## config.mk

```make
export PLATFORM = asap7
export DESIGN_NAME = lock_attempt_ctrl
export DESIGN_NICKNAME = d
export VERILOG_FILES = /design/src/rtl/lock_attempt_ctrl.sv
export SDC_FILE = /design/constraint.sdc
export NUM_CORES = 1
export LEC_CHECK = 0
export BUFFER_PORTS_ARGS = -buffer_cell BUFx2_ASAP7_75t_R
export CAP_MARGIN = 40
export CELL_PAD_IN_SITES_DETAIL_PLACEMENT = 1
export CELL_PAD_IN_SITES_GLOBAL_PLACEMENT = 1
export CORE_ASPECT_RATIO = 0.6
export CORE_UTILIZATION = 25
export CORNER = WC
export CTS_BUF_LIST = BUFx16f_ASAP7_75t_R
export CTS_CLUSTER_DIAMETER = 10
export DETAILED_ROUTE_END_ITERATION = 7
export PLACE_DENSITY = 0.55
export SYNTH_ARGS = -nofsm -noshare
export SYNTH_HDL_FRONTEND = slang
export SYNTH_SLANG_ARGS = --single-unit
```

## constraint.sdc

```tcl
# times in ps, capacitances in fF
create_clock -name clk -period 570 [get_ports clk]
set_input_delay 114 -clock clk [delete_from_list [all_inputs] [get_ports clk]]
set_output_delay 114 -clock clk [all_outputs]
set_load 1 [all_outputs]
```

## src/rtl/lock_attempt_ctrl.sv

```systemverilog
// Gates button pulses into digital_lock, counts consecutive failed attempts,
// enforces a lockout after too many failures and aborts stale partial entries.
module lock_attempt_ctrl #(
  parameter int MAX_FAILS      = 3,
  parameter int LOCKOUT_CYCLES = 50000000,
  parameter int ENTRY_TIMEOUT  = 100000000,
  parameter int CNT_W          = 27,
  localparam int FW            = $clog2(MAX_FAILS + 1)
) (
  input  logic          clk,
  input  logic          rst_n,
  input  logic [3:0]    btn_in,
  input  logic          attempt_pass,
  input  logic          attempt_fail,
  output logic [3:0]    btn_out,
  output logic          entry_abort,
  output logic          locked_out,
  output logic [FW-1:0] fail_count
);

  typedef enum logic [1:0] {
    IDLE    = 2'd0,
    ENTRY   = 2'd1,
    LOCKOUT = 2'd2
  } state_t;

  localparam logic [CNT_W-1:0] LOCK_LOAD  = CNT_W'(LOCKOUT_CYCLES - 1);
  localparam logic [CNT_W-1:0] ENTRY_LOAD = CNT_W'(ENTRY_TIMEOUT - 1);
  localparam logic [FW-1:0]    FAIL_MAX   = FW'(MAX_FAILS);

  state_t           state_reg;
  logic [CNT_W-1:0] timer_reg;
  logic             one_hot;
  logic [FW-1:0]    fail_next;

  // Exactly one button: nonzero and clearing the lowest set bit leaves nothing.
  assign one_hot   = (btn_in != 4'd0) && ((btn_in & (btn_in - 4'd1)) == 4'd0);
  assign fail_next = (fail_count == FAIL_MAX) ? FAIL_MAX : fail_count + FW'(1);

  always_ff @(posedge clk) begin
    if (!rst_n) begin
      state_reg   <= IDLE;
      timer_reg   <= '0;
      btn_out     <= 4'd0;
      entry_abort <= 1'b0;
      locked_out  <= 1'b0;
      fail_count  <= '0;
    end else begin
      btn_out     <= 4'd0;
      entry_abort <= 1'b0;
      case (state_reg)
        LOCKOUT: begin
          if (timer_reg == '0) begin
            state_reg  <= IDLE;
            locked_out <= 1'b0;
            fail_count <= '0;
          end else begin
            timer_reg <= timer_reg - CNT_W'(1);
          end
        end
        default: begin
          if (attempt_fail) begin
            fail_count <= fail_next;
            if (fail_next == FAIL_MAX) begin
              state_reg  <= LOCKOUT;
              timer_reg  <= LOCK_LOAD;
              locked_out <= 1'b1;
            end else begin
              state_reg <= IDLE;
              timer_reg <= '0;
              if (one_hot) btn_out <= btn_in;
            end
          end else if (attempt_pass) begin
            fail_count <= '0;
            state_reg  <= IDLE;
            timer_reg  <= '0;
            if (one_hot) btn_out <= btn_in;
          end else if (one_hot) begin
            btn_out   <= btn_in;
            state_reg <= ENTRY;
            timer_reg <= ENTRY_LOAD;
          end else if (state_reg == ENTRY) begin
            if (timer_reg == '0) begin
              entry_abort <= 1'b1;
              state_reg   <= IDLE;
            end else begin
              timer_reg <= timer_reg - CNT_W'(1);
            end
          end
        end
      endcase
    end
  end

endmodule

```

* Word level (Yosys, flattened, before mapping)
Index checks and enable logic that the tools add are counted.
** Storage, ports and cells
- Input bits :: 8
- Bits in registers :: 37
- Output and inout port bits :: 8
** Cells by class
- Equal/unequal tests :: 5
- Mux-type cells :: 27
- Bitwise operators :: 3
- Reduce and logical (&&, ||, !) cells :: 12
- $add $sub $neg :: 3
** Operators by type and width (count)
- 2-to-1 mux 27 bit :: 6
- zero test 27 bit :: 1
- subtractor 27 x 1 -> 27 bit, second input constant :: 1
- 2-to-1 mux 26 bit :: 1
- 2-to-1 mux 2 bit :: 12
- 2-to-1 mux 4 bit :: 3
- == test 2 bit, second input constant :: 3
- OR reduction 6 bit :: 1
- 2-to-1 mux 1 bit :: 5
- nonzero test 5 bit :: 1
- bitwise AND 4 bit :: 1
- zero test 4 bit :: 1
- nonzero test 2 bit :: 2
- nonzero test 4 bit :: 1
- subtractor 4 x 1 -> 4 bit, second input constant :: 1
- AND reduction 3 bit :: 1
- nonzero test 3 bit :: 1
- adder 2 x 1 -> 2 bit, second input constant :: 1
- == test 2 x 1 -> 1 bit, second input constant :: 1
- != test 2 bit, second input constant :: 1
- inverter 1 bit :: 2
- AND reduction 2 bit :: 1
- OR reduction 2 bit :: 1
- logical AND 1 bit :: 1

* Logic depth before layout (Yosys ltp)
Gate-level depths: netlist of the first run.
- Word-level depth :: 8
- Gate-level depth with buffers :: 9
- Mapped depth without buffers :: 6

* Worst setup path after synthesis of the first run
No wires, ideal clock.
- Kind :: input to register
- From :: input port btn_in[0]
- To :: register timer_reg[13]
- Setup slack :: 92.3 ps
- Stages :: 8
- Data arrival time :: 448.9 ps
- Setup time :: 28.8 ps
- Path through :: BUFx6f -> OR3x1 -> OR2x2 -> AND4x2 -> NAND2x2 -> BUFx3 -> AND3x1 -> OA31x2
** On the way
- Cells in the longest elaborated chain, start to end :: 8
** RTL lines
- from (decl) :: line 12 : input logic [3:0] btn_in,
- subtractor 4 x 1 -> 4 bit :: line 37 : assign one_hot = (btn_in != 4'd0) && ((btn_in & (btn_in - 4'd1)) == 4'd0);
- bitwise AND 4 bit :: line 37
- zero test 4 bit :: line 37
- logical AND 1 bit * :: line 37
- 2-to-1 mux 27 bit :: line 78 : end else if (one_hot) begin
- 2-to-1 mux 27 bit :: line 73 : end else if (attempt_pass) begin
- 2-to-1 mux 27 bit :: line 62 : if (attempt_fail) begin
- 2-to-1 mux 27 bit :: line 51 : case (state_reg)
- to (signal assigned) :: line 58 : timer_reg <= timer_reg - CNT_W'(1);
- to (signal assigned) :: line 87 : timer_reg <= timer_reg - CNT_W'(1);
- to (decl) :: line 32 : logic [CNT_W-1:0] timer_reg;
Every way passes the cells marked *; elsewhere a longest branch is shown, timed or not.
A chain may end at the register's enable or synchronous reset.

* Worst setup path after layout of the first run
- From :: register timer_reg[3]
- To :: register timer_reg[19]
** On the way
- Cells in the longest elaborated chain, start to end :: 7
** RTL lines
- subtractor 27 x 1 -> 27 bit / zero test 27 bit (equally long branches)
- 2-to-1 mux 27 bit * :: line 53, 83
- 2-to-1 mux 27 bit :: line 82 : end else if (state_reg == ENTRY) begin
- 2-to-1 mux 27 bit :: line 78
- 2-to-1 mux 27 bit :: line 73
- 2-to-1 mux 27 bit :: line 62
- 2-to-1 mux 27 bit * :: line 51
Every way passes the cells marked *; elsewhere a longest branch is shown, timed or not. The select of a mux whose other input is x is not followed.

==> impl_results.md, run 1 <==
- Status: completed
- Fmax: 2020 MHz
- Post-DP HPWL: 689 um
- Final Cycle Share: 86.9%
- WL M3: roughly 350 um
- Chip Height: 11.3 um
- Clock-pin slew on the worst setup and hold paths: 15 ps
- Final Skew: between 4 and 5 ps
- Post-synthesis adder-cell area fraction: 0.365%
- Slowest cell on the critical path: DFFHQNx1
- Drt drc: 0
- Skew-Pair Late Insertion Delay: 57 ps
- CTS tree: built
- Post-CTS Setup Inserts: 0
- Synthesized area per cell: between 0.1 and 0.15 um^2
- Netlist Area Pre-Place: 36.0 um^2
- Worst-path fanout max: 9
- GRT Util Overall: 5.76%
- Post-Synthesis Cells: 285
- Critical Path Max Stage Delay: 99 ps
- Synth Flop Type: DFFHQNx1
- Post-CTS sizing: 0
- Worst Tran Pin Value: approximately 170 ps
- Initial core utilization: ~25%
- Share of async-settable or async-resettable flops after synthesis: 0%
- Rel. slew slack: 48.0%
- Hold Buf Count CTS: 0
- CP Capture Type: register
- Max IR drop VDD: 0.00147 V
- DP Area: around 38 um^2
- Max FFs per register: 27
- Root Driver: BUFx16f
- Post-synthesis xor/xnor area fraction: approximately 2.3%
- Largest net degree at the start of global routing: 32
- Routed WL: just over 900 um
- PortBufs: 15
- CP most frequent cell: AND5x2
- Iteration-0 DRC Markers: 89
- Clock tree buffer depth: 2
- Vias in the first global route: 2505
- Main combinational cell family by area after synthesis: compound AO/OA/AOI/OAI gates
- Synth cell count leaders: DFFHQNx1, INVx1, AND3x1, AO21x1
- Io pins: 16
- Seq/Total Area, Yosys: 30.0%
- Pre-CTS setup slack: 49.0 ps
- Final Util: 27.9%
- First-pass GRT wire length: ~1.4 mm
- Fraction of layout cells with a size suffix above 1: 32.7%
- Die area: about 200 um^2
- Worst Setup Start Kind: register
- Seq cells post-synth: 37
- Synth Warn #: 1
- Leakage: between 400 and 500 nW
- Total CTS buffers: 5
- Slew Viols, Final: 0
- Fill count: 742
- Simple-Gate Fraction of Synth Area: 29.3%
- Post-DR wirelength/cell: 2.53 um
- Arrival time at the worst endpoint: 532 ps
- Core Area: 142 um^2
- Max-cap viol count: 0
- Routability Congestion: between 0.5 and 0.6
- Via density: 7.65
- Hold Fails Final Rpt: 0
- RSZ-0062 raised after global routing: no
- Diode count: 0
- Final min period: a little under 500 ps
- Post-synth top area share: between 20% and 30%
- Post-route ant nets: 0
- Fin area: 39.6 um^2
- Max H-tree Level: 2
- Total global routing overflow: 0
- Routed length on M2: 490 um
- Pre-antenna DRT Iters: 3
- Nets: 301
- M4 wire length: between 60 and 70 um
- Top cell type by total area after synthesis: DFFHQNx1
- PD cells: 6480 mW/mm^2
- Setup WS post-layout: 74.4 ps
- Synth area leaders: DFFHQNx1, AND3x1, AO21x1
- Rows: 34
- WP data required: 607 ps
- CP Cell Sequence: AND5x2, AND5x2, AND2x4, AND3x2, AND4x1, OA31x2
- Area Growth Syn to Fin: 10.0%
- Worst Hold Class: register to register
- Post-synth cell types: 40
- Compound-cell area share of the yosys netlist: 29.5%
- Horiz. Die Dim: 17.5 um
- Endpoints failing setup: 0
- Mapped Nets: between 200 and 300
- Crit path buf inv count: 0
- Critical path class: register to register
- CTS sink cnt: 37
- Hold_ws: between 100 and 150 ps
- Routed vias: approximately 2800
- Count leader, synth: DFFHQNx1
- Top delay family on crit path: simple AND/OR/NAND/NOR gates
- Setup TNS: 0 ps
path summary, 6_finish.rpt:
| kind | start | to | slack (ps) | cells after the start |
|---|---|---|---|---|
| max | timer_reg[3] | timer_reg[19] | 74 | 6 |
| min | locked_out | locked_out | 101 | 2 |
| max reg2reg | timer_reg[3] | timer_reg[19] | 74 | 6 |
| min reg2reg | locked_out | locked_out | 101 | 2 |
area by class of cell:
type / instances / area [um^2] / share of cell area [%]
Multi-Input combinational cell: 198 / 22.1 / 55.8
Sequential cell: 37 / 10.8 / 27.3
Tap cell: 68 / 1.98 / 5.01
Timing Repair Buffer: 22 / 1.66 / 4.20
Clock buffer: 5 / 1.60 / 4.05
Inverter: 29 / 1.27 / 3.20
Clock inverter: 3 / 0.175 / 0.442
layout by cell type (no fill, tap or decap), drive strengths merged:
master,n
AND2,18
AND3,26
AND4,17
AND5,4
AO21,27
AO211,1
AO221,2
AO31,1
AO32,10
AOI21,11
AOI211,4
AOI22,1
AOI221,3
BUF,27
DFFHQN,37
INV,32
MAJ,1
NAND2,11
NAND3,2
NOR2,10
NOR3,2
OA21,15
OA211,4
OA31,5
OAI21,4
OR2,6
OR3,6
OR4,2
XNOR2,5
power by group:
part / total [mW] / switching [mW] / internal (mW)
registers: 0.0768 / 0.00592 / 0.0708
logic: 0.105 / 0.0565 / 0.0481
clock network: 0.0745 / 0.0263 / 0.0482
total: 0.256 / 0.0887 / 0.167
kinds of logic after synthesis:
logic type      Yosys count
compound gates           88
buf+inv                  50
simple gates            104
xor+xnor                  5
fa+ha+maj                 1
flops                    37
worst reg2reg max path, stage by stage (launching register included):
cell,delay [ps]
DFFHQNx1,99
AND5x2,86
AND5x2,94
AND2x4,45
AND3x2,57
AND4x1,55
OA31x2,40
stage by stage:
step	power, mW	std cells
4_1_cts	0.257	362
2_1_floorplan	0.168	285
3_3_place_gp	0.182	354
5_1_grt	0.264	362
6_report	0.256	362
3_5_place_dp	0.182	354
routing by layer:
metal	GRT usage (%)	vias to the layer above	part of all wire (%)
M1	-	1039	-
M2	16.9	1558	53
M3	8.74	147	38
M4	1.64	27	6.7
M5	0.836	0	1.6
M6	0	0	0
M7	0	-	0
Power figures use the tool's default switching activity.
==> inputs of run 2 (changes only) <==
CORE_UTILIZATION = 49   (was 25)
CTS_BUF_LIST = unset   (was BUFx16f_ASAP7_75t_R)
PLACE_DENSITY = 0.88   (was 0.55)
clock period = 540 ps   (was 570 ps; I/O delays follow)
==> impl_results.md, run 2 (synthesis results as in run 1) <==
- Rows: 24
- Area Growth Syn to Fin: 6.24%
- Sw Pwr: 0.0847 mW
- Reg2reg end: timer_reg[19]
- Post-CTS Setup Inserts: 0
- Endpoints failing setup: 0
- Final Cycle Share: 90.7%
- Setup WS post-layout: about 50 ps
- Diode count: 0
- Worst r2r path cells: 6
- Total global routing overflow: 0
- Hold Buf Count CTS: 0
- Setup TNS: 0 ps
- Total CTS buffers: 5
- Worst Setup Start Kind: register
- P_int: 0.142 mW
- Critical path class: register to register
- Max IR drop VDD: 0.00260 V
- CTS tree: built
- Core Area: 71.4 um^2
- PD cells: 5940 mW/mm^2
- Rel. slew slack: 52.0%
- Worst Hold Class: input pin to register
- Post-route ant nets: 0
- Drt drc: 0
- Sequential power share: 35.2%
- Post-CTS sizing: 0
- Worst R2R Setup Slack: 50 ps
- Via density: slightly below 8
- Clock-pin slew on the worst setup and hold paths: 33 ps
- Clock tree buffer depth: 2
- Skew-Pair Late Insertion Delay: 81 ps
- Worst-path fanout max: 9
- RSZ-0062 raised after global routing: no
- Routed vias: 2688
- Io pins: 16
- CP Capture Type: register
- Vias in the first global route: approximately 2500
- Worst Tran Pin Value: 153 ps
- Switching share of power: 37.3%
- M4 wire length: 100 um
- Routability Congestion: ~0.55
- Worst hold start: btn_in[3]
- Slew Viols, Final: 0
- Hold Fails Final Rpt: 0
- Final min period: ~500 ps
- WP data required: 604 ps
- Largest net degree at the start of global routing: 22
- Pre-antenna DRT Iters: 4
- Fmax: 2040 MHz
- PortBufs: 15
- Most frequent cells in the layout: DFFHQNx1, INVx1, BUFx2
- Status: completed
- Final Util: 53.6%
- CTS sink cnt: 37
- Post-DR wirelength/cell: 2.34 um
- Fraction of layout cells with a size suffix above 1: 33.6%
- First-pass GRT wire length: 1.26 mm
- Worst hold endpoint: btn_out[3]
- Horiz. Die Dim: 13.1 um
- Arrival time at the worst endpoint: 554 ps
- Post-DP HPWL: 620 um
- Hold Path Stages: 2
- Root Driver: BUFx4
- R2R Path Start: timer_reg[3]
- Die area: 113 um^2
- Max-cap viol count: 0
- Max H-tree Level: 2
- Chip Height: 8.64 um
- Max FFs per register: 27
- GRT Util Overall: 8.99%
- Initial core utilization: 50.4%
- WL M3: 336 um
- Nets: 306
- Routed length on M2: 360 um
- Most common cell after layout, fill and taps aside: DFFHQNx1
- Top Metal Used: M5
- Fill count: 497
- Final Skew: 5.33 ps
- Iteration-0 DRC Markers: 55
- Leakage: 456 nW
- Comb pwr share: 48.0%
- Pre-CTS setup slack: ~22 ps
- Routed WL: 810 um
- Clock group share of total power: between 10% and 20%
run 2: cell types whose count changed in the layout (fill, tap and decap cells not counted):
cell     before  now
BUFx2        20   28
BUFx4f        0    1
BUFx5         1    0
BUFx16f       5    0
BUFx3         1    0
BUFx4         0    5
INVx2         3    0
run 2: metrics by stage:
stage	total power, mW	cells	hold WS [ps]	cell area (um^2)
2_1_floorplan	0.178	285	92.5	36.0
3_3_place_gp	0.189	339	98.1	37.5
3_5_place_dp	0.190	339	97.0	37.5
4_1_cts	0.226	346	70.3	38.2
5_1_grt	0.234	346	69.4	38.2
6_report	0.227	346	72.4	38.2
run 2: power by group through the flow:
stage | clock network (mW) | registers, mW | logic [mW]
final | 0.0381 | 0.0800 | 0.109
after global routing | 0.0407 | 0.0803 | 0.113
after detailed placement | 0 | 0.0824 | 0.108
after global placement | 0 | 0.0823 | 0.106
after floorplan | 0 | 0.0818 | 0.0957
after CTS | 0.0384 | 0.0799 | 0.108
run 2: worst max-delay path by stage:
stage / startpoint / end / slack [ps] / cells past startpoint
floorplan: timer_reg[0] / timer_reg[20] / 68 / 7
global placement: btn_in[2] / timer_reg[21] / 33 / 7
detailed placement: btn_in[2] / timer_reg[21] / 22 / 7
CTS: timer_reg[3] / timer_reg[19] / 52 / 6
global route: timer_reg[3] / timer_reg[19] / 38 / 6
finish: timer_reg[3] / timer_reg[19] / 50 / 6
run 2: routing by layer:
layer,track usage [%],vias up
M1,-,1049
M2,24.0,1458
M3,14.7,160
M4,4.07,21
M5,1.47,0
M6,0,0
M7,0,-
run 2: area by class of cell:
| cell class | count | area, um^2 | area share [%] |
|---|---|---|---|
| Sequential cell | 37 | 10.8 | 28.2 |
| Multi-Input combinational cell | 198 | 22.1 | 57.8 |
| Clock buffer | 7 | 0.700 | 1.83 |
| Inverter | 29 | 1.27 | 3.32 |
| Timing Repair Buffer | 27 | 1.97 | 5.15 |
| Tap cell | 48 | 1.40 | 3.66 |
run 2: worst max-delay path, cell delays in order (launching register included):
cell and delay [ps]:
DFFHQNx1 105, AND5x2 82, AND5x2 89, AND2x4 44
AND3x2 56, AND4x1 54, OA31x2 42
